File: config.mk
export PLATFORM = asap7
export DESIGN_NAME = pipe_stage_skid_flat
export DESIGN_NICKNAME = d
export VERILOG_FILES = /design/src/rtl/pipe_pkg.sv /design/src/rtl/pipe_stage_skid_if.sv /design/src/rtl/pipe_data_reg.sv /design/src/rtl/pipe_stage_skid.sv /design/src/flat_wrapper.sv
export SDC_FILE = /design/constraint.sdc
export NUM_CORES = 1
export LEC_CHECK = 0
export ABC_AREA = 1
export BUFFER_PORTS_ARGS = -buffer_cell BUFx3_ASAP7_75t_R
export CAP_MARGIN = 20
export CORE_ASPECT_RATIO = 0.75
export CORE_MARGIN = 3
export CORE_UTILIZATION = 62
export CORNER = BC
export CTS_CLUSTER_DIAMETER = 10
export CTS_CLUSTER_SIZE = 10
export DETAILED_ROUTE_END_ITERATION = 10
export PLACE_DENSITY = 0.87
export SLEW_MARGIN = 20
export SYNTH_ARGS = -nofsm -noshare
export SYNTH_HDL_FRONTEND = slang
export SYNTH_SLANG_ARGS = --single-unit
File: constraint.sdc
# times in ps, capacitances in fF
create_clock -name Clk -period 310 [get_ports Clk]
set_input_delay 93 -clock Clk [delete_from_list [all_inputs] [get_ports Clk]]
set_output_delay 93 -clock Clk [all_outputs]
set_load 2 [all_outputs]
File: src/rtl/pipe_pkg.sv
// Shared definitions for the pipeline-stage registers between IF/ID, ID/EX,
// EX/MEM and MEM/WB.
package pipe_pkg;

    // Stage fill level; the encoding doubles as the occupancy count.
    typedef enum logic [1:0] {
        ST_EMPTY = 2'd0,
        ST_ONE   = 2'd1,
        ST_FULL  = 2'd2
    } stage_state_t;

    localparam logic [31:0] NOP_INSTR = 32'h0000_0000;
    localparam int          IF_ID_W   = 64;

    // Number of entries held in a given state.
    function automatic logic [1:0] occ_of(stage_state_t st);
        return st;
    endfunction

endpackage

File: src/rtl/pipe_stage_skid_if.sv
// Valid/ready handshake bundle for one pipeline stage: the upstream side,
// the downstream side and the fill-level status.
interface pipe_stage_skid_if #(
    parameter int DATA_W = 64
);
    logic              in_valid;
    logic              in_ready;
    logic [DATA_W-1:0] in_data;
    logic              out_valid;
    logic              out_ready;
    logic [DATA_W-1:0] out_data;
    logic [1:0]        occupancy;

    // The stage itself.
    modport slave (
        input  in_valid, in_data, out_ready,
        output in_ready, out_valid, out_data, occupancy
    );

    // Whatever drives and drains the stage.
    modport master (
        output in_valid, in_data, out_ready,
        input  in_ready, out_valid, out_data, occupancy
    );
endinterface

File: src/rtl/pipe_data_reg.sv
// Payload register with load enable and synchronous clear to the bubble value.
module pipe_data_reg #(
    parameter int              DATA_W     = 64,
    parameter logic [DATA_W-1:0] BUBBLE_VAL = {DATA_W{1'b0}}
) (
    input  logic              Clk,
    input  logic              clr,
    input  logic              load,
    input  logic [DATA_W-1:0] d,
    output logic [DATA_W-1:0] q
);

    // Clear wins over load so a flush can never leave stale payload behind.
    // NOTE: non-blocking (<=) in clocked logic so every flop samples pre-edge values.
    // NOTE: the payload is cleared on reset (not left X) because out_data must read BUBBLE_VAL whenever the stage is empty.
    always_ff @(posedge Clk) begin
        if (clr)
            q <= BUBBLE_VAL;
        else if (load)
            q <= d;
    end

endmodule

File: src/rtl/pipe_stage_skid.sv
// Pipeline stage register with valid/ready handshake, stall, flush and an
// optional second (skid) entry that lets in_ready come straight from a flop.
module pipe_stage_skid
    import pipe_pkg::*;
#(
    parameter int                DATA_W     = IF_ID_W,
    parameter logic [DATA_W-1:0] BUBBLE_VAL = {DATA_W{1'b0}},
    parameter bit                SKID       = 1'b1
) (
    input  logic               Clk,
    input  logic               Reset,
    input  logic               Flush,
    pipe_stage_skid_if.slave   bus
);

    stage_state_t      state, state_n;
    logic              in_ready_w, out_valid_w;
    logic              ix, ox;
    logic              main_load, main_clr, main_sel_skid;
    logic              skid_load, skid_clr;
    logic [DATA_W-1:0] main_d, main_q, skid_q;

    assign out_valid_w = (state != ST_EMPTY);
    assign ix          = bus.in_valid && in_ready_w;
    assign ox          = out_valid_w && bus.out_ready;

    // State register; Reset dominates everything else.
    always_ff @(posedge Clk) begin
        if (Reset)
            state <= ST_EMPTY;
        else
            state <= state_n;
    end

    // Next state and register controls; Reset/Flush drop every held entry.
    // NOTE: every output gets a default first so no path leaves a latch.
    always_comb begin
        state_n       = state;
        main_load     = 1'b0;
        main_clr      = 1'b0;
        main_sel_skid = 1'b0;
        skid_load     = 1'b0;
        skid_clr      = 1'b0;
        if (Reset || Flush) begin
            state_n  = ST_EMPTY;
            main_clr = 1'b1;
            skid_clr = 1'b1;
        end else begin
            case (state)
                ST_EMPTY: begin
                    if (ix) begin
                        state_n   = ST_ONE;
                        main_load = 1'b1;
                    end
                end
                ST_ONE: begin
                    if (ix && ox) begin
                        main_load = 1'b1;
                    end else if (ix) begin
                        state_n   = ST_FULL;
                        skid_load = 1'b1;
                    end else if (ox) begin
                        state_n  = ST_EMPTY;
                        main_clr = 1'b1;
                    end
                end
                ST_FULL: begin
                    if (ox) begin
                        state_n       = ST_ONE;
                        main_load     = 1'b1;
                        main_sel_skid = 1'b1;
                        skid_clr      = 1'b1;
                    end
                end
                default: begin
                    state_n  = ST_EMPTY;
                    main_clr = 1'b1;
                    skid_clr = 1'b1;
                end
            endcase
        end
    end

    assign main_d = main_sel_skid ? skid_q : bus.in_data;

    pipe_data_reg #(.DATA_W(DATA_W), .BUBBLE_VAL(BUBBLE_VAL)) u_main (
        .Clk  (Clk),
        .clr  (main_clr),
        .load (main_load),
        .d    (main_d),
        .q    (main_q)
    );

    if (SKID) begin : g_skid
        logic in_ready_q;

        // Registered ready: accept unless the next state holds two entries.
        always_ff @(posedge Clk) begin
            if (Reset)
                in_ready_q <= 1'b1;
            else
                in_ready_q <= (state_n != ST_FULL);
        end

        assign in_ready_w = in_ready_q;

        pipe_data_reg #(.DATA_W(DATA_W), .BUBBLE_VAL(BUBBLE_VAL)) u_skid (
            .Clk  (Clk),
            .clr  (skid_clr),
            .load (skid_load),
            .d    (bus.in_data),
            .q    (skid_q)
        );
    end else begin : g_noskid
        logic unused_skid_ctl;

        // Single-entry stage: can take data if empty or draining this cycle.
        assign in_ready_w      = !out_valid_w || bus.out_ready;
        assign skid_q          = BUBBLE_VAL;
        assign unused_skid_ctl = skid_load | skid_clr;
    end

    assign bus.in_ready  = in_ready_w;
    assign bus.out_valid = out_valid_w;
    assign bus.out_data  = main_q;
    assign bus.occupancy = occ_of(state);

endmodule

File: src/flat_wrapper.sv
// flat-port wrapper written by rule: the top's interface ports become plain ports
module pipe_stage_skid_flat import pipe_pkg::*;
#(
    parameter int                DATA_W     = IF_ID_W,
    parameter logic [DATA_W-1:0] BUBBLE_VAL = {DATA_W{1'b0}},
    parameter bit                SKID       = 1'b1
)
  (Clk, Reset, Flush, bus_in_valid, bus_in_data, bus_out_ready, bus_in_ready, bus_out_valid, bus_out_data, bus_occupancy);
  pipe_stage_skid_if #(.DATA_W(DATA_W)) bus_i ();
  input  logic Clk;
  input  logic Reset;
  input  logic Flush;
  input wire logic [$bits(bus_i.in_valid)-1:0] bus_in_valid;
  input wire logic [$bits(bus_i.in_data)-1:0] bus_in_data;
  input wire logic [$bits(bus_i.out_ready)-1:0] bus_out_ready;
  output wire logic [$bits(bus_i.in_ready)-1:0] bus_in_ready;
  output wire logic [$bits(bus_i.out_valid)-1:0] bus_out_valid;
  output wire logic [$bits(bus_i.out_data)-1:0] bus_out_data;
  output wire logic [$bits(bus_i.occupancy)-1:0] bus_occupancy;
  assign bus_i.in_valid = bus_in_valid;
  assign bus_i.in_data = bus_in_data;
  assign bus_i.out_ready = bus_out_ready;
  assign bus_in_ready = bus_i.in_ready;
  assign bus_out_valid = bus_i.out_valid;
  assign bus_out_data = bus_i.out_data;
  assign bus_occupancy = bus_i.occupancy;
  pipe_stage_skid #(.DATA_W(DATA_W), .BUBBLE_VAL(BUBBLE_VAL), .SKID(SKID)) u_core (.Clk(Clk), .Reset(Reset), .Flush(Flush), .bus(bus_i));
endmodule
==> reports/summary.md, run 1 <==
Core region area: 176 um^2. The total of flip-flops plus latches after synthesis was 131. The cell count after synthesis is 742. The sequential cells in the finished layout cover a total of 38.2 um^2. After synthesis, the cell types taking the most area are DFFHQNx1 (34%), OAI21x1 (20%), NOR2x2 (16%), AOI211x1 (9.9%), NOR2x1 (6.0%). The count of non-filler cells in the finished layout came out at 960. After filler insertion, the fill cell instance count of the layout stands at 815. After synthesis, flip-flops and latches occupy 33.9% of the total area. The placed instance area was 120 um^2. The via-per-instance ratio is 7.05, and the number of max-cap violations is 0.

Adding up every negative setup slack in the final design gives 0 ps. For the hold slack, the log shows 42.8 ps. The maximum resistive drop on vdd was 7.97 mV; the total global routing track utilization was 7.32%. The post-synthesis compound-gate area fraction came out at 30.5%. The post-layout net count is 932, and the post-detailed-route wirelength per cell is 2.37 um. The tools report the buffer type at the clock tree root as BUFx4. The total number of yosys warnings came out at 1.

The pre-antenna-repair detailed-routing pass consisted of 4 iterations. The final critical-path share of the clock period is 85.3%, and the leakage power is 71.8 nW. Cells with a size suffix above 1 make up 38.9% of the layout. Entering global routing, the biggest net connects 65 pins.

The full die area came out at 381 um^2. Buffers placed on the I/O ports in this run total 136. The CTS buffer count is 17, and the final hold violation count is 0. After clock tree synthesis, the clock-pin slew on the worst setup and hold paths is 12 ps. Summing the areas of all fa, ha and maj instances in the mapped netlist gives 0% of the synthesized area. The H-tree depth came out at 4.

STA classifies the critical path startpoint as a flop. Synthesis instantiated 23 different standard cells from the library. The flow ran to the end, and the final reports show no timing, DRC or antenna violations. The first-pass GRT wire length was 3.59 mm.

The maximum clock path buffer count was 2. The slowest cell on the critical path was DFFHQNx1. Endpoint kind of the worst setup timing path: a primary output.

The required time of the critical path is 217 ps, and the average cell area after synthesis is 0.152 um^2. The cell row count is 42. Count of final setup violators: 0.

The tools report the total nets after synthesis as 811. Before CTS, the worst setup slack after placement is 42.9 ps. Clock skew on the completed layout was measured at 3.76 ps.

Traced cell by cell, the critical path runs through NAND2x2 -> BUFx3. Post-CTS repair changed the size of 0 cells. The initial utilization of the core area, before any placement, comes to 64.1%. The highest cell delay on the worst timing path was 68 ps; the total inserted antenna cells was 0. Simple logic cell fraction of the synthesized area: 23.7%.

Buffers inserted to repair hold after CTS numbered 0. At the pin with the least slew margin, the transition time is 180 ps. The critical path class was reg2out. The routed design has 2.28 mm of wire.

Setup repair after global routing left no endpoint under its margin. The congestion estimate from routability-driven global placement came to 0.545. After synthesis, the largest family of logic cells by area is compound AO/OA/AOI/OAI gates. The logs give 137 for the count of boundary I/O pins and 43.8% for the headroom to the max-slew limit. The most common library cell in the layout ignoring fill and taps was OAI21x1.

In this run, the number of DRC markers left after iteration 0 of detailed routing was 162. For the achievable clock frequency, the log shows 3780 MHz. Of the total synthesized cell area, the portion taken by XOR and XNOR cells is 0%. The power per standard cell area is 13300 nW/um^2.

Setup slack on the critical path of the routed design comes to 45.4 ps. After global routing the overflow that remains totals 0. The design draws 1.69 mW. The number of placed instances, taps included, is 928.

TritonCTS built the clock tree. The top cell types in the final layout, fill and taps aside, are OAI21x1 (194), BUFx3 (152), DFFHQNx1 (131). The top cell type by area accounts for 33.9% of the synthesized area. The post-layout minimum cycle time is 265 ps.

The count of nets left with antenna violations once routing finished came out at 0. The type of the tightest min-delay check is reg2reg. Cell area after technology mapping: 113 um^2.

After detailed routing, the number of remaining DRC violations is 0. Relative to the synthesized area, the layout overhead comes to 12.9%. For the final instance area, the log shows 127 um^2. The clock net in this run drives a total of 131 sinks. Vertical die dimension: 17.7 um. In this run the post-CTS setup repair buffer count came out at 0. The share of the core filled with cells is 72.3%. Biggest area consumer among synthesized cells: DFFHQNx1. The HPWL after detailed placement was 1.76 mm; the top fanout value on the critical path was 6. The run gives 6608 as the via count of the first global-routing pass.

The logs give 62 ps for the worst-skew pair later-pin latency and 61.1 um^2 for the area of the multi-input gates. From left edge to right edge, the die measures 21.6 um. Across all layers, the routed design uses 6770 vias.

STA puts the critical path data arrival time at 172 ps. The count of final max-slew check failures is 0.
[power breakdown]
part | leakage [nW] | total (mW) | internal (mW) | switching, mW
clock network | 6.16 | 0.839 | 0.539 | 0.300
registers | 21.5 | 0.654 | 0.650 | 0.00391
logic | 44.1 | 0.198 | 0.0733 | 0.125
[area by class of cell]
| cell class | count | area share (%) |
|---|---|---|
| Clock buffer | 23 | 4.39 |
| Clock inverter | 9 | 0.837 |
| Inverter | 72 | 2.59 |
| Multi-Input combinational cell | 476 | 48.0 |
| Sequential cell | 131 | 30.0 |
| Tap cell | 84 | 1.93 |
| Timing Repair Buffer | 165 | 12.2 |
[critical path, delay by kind of cell (launching register included)]
family | cells | cell delay [ps]
AND/OR/NAND/NOR | 1 | 23
buffers and inverters | 1 | 18
flip-flops | 1 | 68
[cell families (layout without fill, tap and decap cells)]
group	after synthesis	after routing
AO/OA/AOI/OAI	263	263
buffers and inverters	135	269
flip-flops	131	131
AND/OR/NAND/NOR	213	213
[cell usage after synthesis]
master / instances
OAI21x1: 194
DFFHQNx1: 131
NOR2x2: 124
NOR2x1: 77
INVx1: 66
AOI211x1: 64
BUFx12f: 21
BUFx4f: 13
BUFx3: 10
BUFx6f: 10
BUFx2: 8
INVx2: 5
NAND2x2: 5
AND2x4: 2
AO21x1: 2
NAND3x2: 2
OA21x2: 2
AND2x2: 1
AND3x1: 1
AOI21x1: 1
BUFx10: 1
INVx6: 1
OR2x2: 1
[routing by layer]
layer / global-route usage [%] / up-vias / routed length (um)
M1: - / 2672 / -
M2: 15.2 / 3659 / 798
M3: 13.2 / 333 / 1020
M4: 4.60 / 106 / 296
M5: 3.17 / 0 / 154
M6: 0 / 0 / 0
M7: 0 / - / 0
[state kept, by name, summed over array words and instances, names as in the netlist]
signal and cells:
u_core.g_skid.u_skid.q 64, u_core.u_main.q 64, u_core.bus.occupancy 2, u_core.bus.in_ready 1
[final timing paths]
check,cells after the start,slack [ps],end,startpoint
worst max-delay path,2,45,bus_out_valid,u_core.bus.occupancy[0]$_SDFF_PP0_
worst min-delay path,1,43,u_core.g_skid.u_skid.q[40]$_SDFFE_PP0P_,u_core.g_skid.u_skid.q[40]$_SDFFE_PP0P_
worst max register to register,7,51,u_core.u_main.q[41]$_SDFFE_PP0P_,u_core.bus.occupancy[0]$_SDFF_PP0_
worst min register to register,1,43,u_core.g_skid.u_skid.q[40]$_SDFFE_PP0P_,u_core.g_skid.u_skid.q[40]$_SDFFE_PP0P_
(Power assumes the default switching activity.)
==> run 2, diff against run 1 <==
Settings changed: CELL_PAD_IN_SITES_DETAIL_PLACEMENT from default to 1, CELL_PAD_IN_SITES_GLOBAL_PLACEMENT from default to 1, CORE_UTILIZATION 62 to 51, PLACE_DENSITY 0.87 to default, PLACE_DENSITY_LB_ADDON from default to 0.1, RECOVER_POWER from default to 100.
==> run 2 against run 1 <==
Non-clock buffer count down 1. Sequential cell count unchanged. Sequential share of layout area up 0.55 points. Worst hold slack about the same. Clock skew up 0.31 ps. Maximum frequency down 5.9%. Clock-buffer cell count up 5. Highest routed layer unchanged.
==> reports/summary.md, run 2 (synthesis results as in run 1) <==
The flow ran to the end, and the final reports show no timing, DRC or antenna violations. The relative contribution of combinational cells to total power is 11.8% (was 11.7%), and the achievable clock frequency is 3560 MHz (was 3780 MHz). The final hold violation count is 0 (unchanged), and the required time of the critical path is 356 ps (was 217 ps).

The actual slew at the worst max-slew pin was 169 ps (was 180 ps). The cell-internal power is 1.25 mW (was 1.26 mW), and the maximum resistive drop on vdd is 4.15 mV (was 7.97 mV). For the total routed wirelength, the log shows 2.44 mm (was 2.28 mm). The leakage power was 67.1 nW (was 71.8 nW); the total vias in the final route was 6770 (unchanged). The share of layout cells above drive strength 1 is 37.9% (was 38.9%). Iteration-0 DRC count of the detailed router: 113 (was 162). Most frequent cells in the layout: OAI21x1 (194), DFFHQNx1 (131), NOR2x2 (123) (was OAI21x1 (194), BUFx3 (152), DFFHQNx1 (131)). The tools report the total negative slack as 0 ps (unchanged). The wire length on M4 is 225 um (was 296 um). The initial standard-cell utilization of the core is 53.0% (was 64.1%), and the power spent charging and discharging nets is 0.395 mW (was 0.429 mW).

The critical path class is reg2reg (was reg2out). Startpoint of the most critical hold path: u_core.g_skid.u_skid.q[8]$_SDFFE_PP0P_ (was u_core.g_skid.u_skid.q[40]$_SDFFE_PP0P_). The top fanout value on the critical path works out to 40 (was 6). The tools report the arrival time at the worst endpoint as 327 ps (was 172 ps). Number of detailed-routing iterations run before antenna repair: 4 (unchanged).

The logs give 131 (unchanged) for the total clock sinks and 0 (unchanged) for the remaining number of nets flagged by the antenna check after routing. The share of the core filled with cells was 58.7% (was 72.3%). First-pass GRT wire length: 3.85 mm (was 3.59 mm).

The clock share of power is 48.3% (was 49.6%). Type of the tightest min-delay check: reg2reg (unchanged). The endpoint kind of the worst setup timing path was a flop (was a primary output).

For the post-CTS repair timing setup buffer count, the log shows 0 (unchanged). The residual overflow from global routing is 0 (unchanged), and the post-layout minimum cycle time is 281 ps (was 265 ps). HPWL after detailed placement: 1.90 mm (was 1.76 mm).

The vertical die dimension works out to 18.9 um (was 17.7 um). The via-per-instance ratio came out at 7.01 (was 7.05). The run gives 931 (was 932) as the post-layout net count.

The relative contribution of sequential cells to total power is 39.9% (was 38.7%). The power per standard cell area is 13200 nW/um^2 (was 13300 nW/um^2), and the headroom to the max-slew limit is 47.3% (was 43.8%). TritonCTS built the clock tree. Critical path launch point type: a flop (unchanged).

The total global routing track utilization was 6.90% (was 7.32%); the worst-skew pair later-pin latency was 62 ps (about the same). The tools report the via count of the first global-routing pass as 6804 (was 6608). The net switching share of the total power is 24.1% (was 25.4%), and the post-route clock skew is 4.08 ps (was 3.76 ps).

The clock transition at the registers of the reported paths was 12 ps (about the same). H-tree depth: 4 (unchanged). Most common library cell in the layout ignoring fill and taps: OAI21x1 (unchanged). The count of buffers from port buffering is 136 (unchanged), and the global placement routability congestion is 0.527 (was 0.545). The cell row count is 46 (was 42). The detailed-route DRC error count was 0 (unchanged); the final critical-path share of the clock period was 90.7% (was 85.3%). The total inserted antenna cells came out at 0 (unchanged). The worst hold path cell count was 1 (unchanged); the M3 routed wirelength was 1.16 mm (was 1.02 mm). Endpoint of the worst register-to-register path: u_core.g_skid.u_skid.q[12]$_SDFFE_PP0P_ (was u_core.u_main.q[41]$_SDFFE_PP0P_).

For the count of final max-slew check failures, the log shows 0 (unchanged). The post-detailed-route wirelength per cell was 2.53 um (was 2.37 um). The logs give 1467 (was 815) for the filler cell count in the final layout and 17 (unchanged) for the CTS buffer count.

The logs give 0 (unchanged) for the number of instances resized during post-cts repair and 437 um^2 (was 381 um^2) for the full die area. The number of max-cap violations came out at 0 (unchanged). The detailed-routing wirelength on M2 is 926 um (was 798 um). The core region area is 213 um^2 (was 176 um^2). The overall die width was 23.2 um (was 21.6 um); the quantity of hold-fixing buffers added after cts was 0 (unchanged). The run gives 65 (unchanged) as the maximum number of pins on one net before global-route repair. Setup repair after global routing left no endpoint under its margin. The destination of the worst hold path was u_core.g_skid.u_skid.q[8]$_SDFFE_PP0P_ (was u_core.g_skid.u_skid.q[40]$_SDFFE_PP0P_).

The run gives 0 (unchanged) as the count of final setup violators. The reg-to-reg setup timing slack is 29 ps (was 51 ps). The tools report the maximum clock path buffer count as 2 (unchanged).

The area growth from synthesis to layout is 10.8% (was 12.9%), and the count of boundary I/O pins is 137 (unchanged). The tools report the buffer type at the clock tree root as BUFx4 (unchanged). The launching point of the worst reg2reg path was u_core.bus.occupancy[1]$_SDFF_PP0_ (was u_core.bus.occupancy[0]$_SDFF_PP0_). The depth of the worst register-to-register path came out at 7 (unchanged).
==> run 2: cell types whose count changed in the layout (fill, tap and decap cells not counted), sizes merged <==
cell     before  now
INV          80   75
BUF         188  192
CKINVDC       1    0
==> run 2: worst max-delay path by stage <==
stage | slack (ps) | cells after the start | startpoint | end
6_report | 29 | 7 | u_core.bus.occupancy[1]$_SDFF_PP0_ | u_core.g_skid.u_skid.q[12]$_SDFFE_PP0P_
5_1_grt | 20 | 7 | u_core.bus.occupancy[1]$_SDFF_PP0_ | u_core.g_skid.u_skid.q[10]$_SDFFE_PP0P_
4_1_cts | 42 | 2 | u_core.bus.occupancy[0]$_SDFF_PP0_ | bus_out_valid
3_5_place_dp | 44 | 8 | Reset | u_core.u_main.q[18]$_SDFFE_PP0P_
3_3_place_gp | 47 | 8 | Reset | u_core.u_main.q[13]$_SDFFE_PP0P_
2_1_floorplan | 86 | 8 | Reset | u_core.u_main.q[10]$_SDFFE_PP0P_
==> run 2: per-stage QoR <==
step	area, um^2	std cells	worst slack [ps]	hold WS (ps)	power [mW]
global route	125	966	20.4	42.0	1.68
detailed placement	121	935	43.7	42.6	0.875
CTS	127	966	42.0	43.2	1.66
finish	125	966	28.9	42.8	1.64
global placement	121	935	47.4	42.5	0.873
floorplan	113	742	86.0	41.4	0.825
==> run 2: layer usage <==
metal / GRT usage (%) / up-vias / part of all wire (%)
M7: 0 / - / 0
M6: 0 / 0 / 0
M5: 2.65 / 0 / 5.4
M4: 3.49 / 115 / 9.2
M3: 13.2 / 255 / 47
M2: 14.4 / 3730 / 38
M1: - / 2670 / -
==> run 2: critical path, stage by stage (launching register included) <==
cell	delay [ps]
DFFHQNx1	43
INVx1	37
NOR2x2	17
AND2x2	21
NAND2x1	18
BUFx2	70
NOR2x1	22
AOI211x1	14
==> run 2: area by class of cell <==
class	instances	area (um^2)	share of cell area, %
Multi-Input combinational cell	476	60.6	48.6
Sequential cell	131	38.2	30.6
Timing Repair Buffer	164	14.1	11.3
Clock buffer	28	5.79	4.64
Inverter	72	3.19	2.56
Tap cell	92	2.68	2.15
Clock inverter	3	0.248	0.199
==> run 2: power by group through the flow <==
| stage | Clock [mW] | Combinational, mW | Sequential [mW] |
|---|---|---|---|
| after floorplan | 0 | 0.152 | 0.673 |
| after global placement | 0 | 0.198 | 0.674 |
| after detailed placement | 0 | 0.201 | 0.674 |
| after CTS | 0.802 | 0.202 | 0.655 |
| after global routing | 0.822 | 0.204 | 0.654 |
| final | 0.793 | 0.194 | 0.655 |
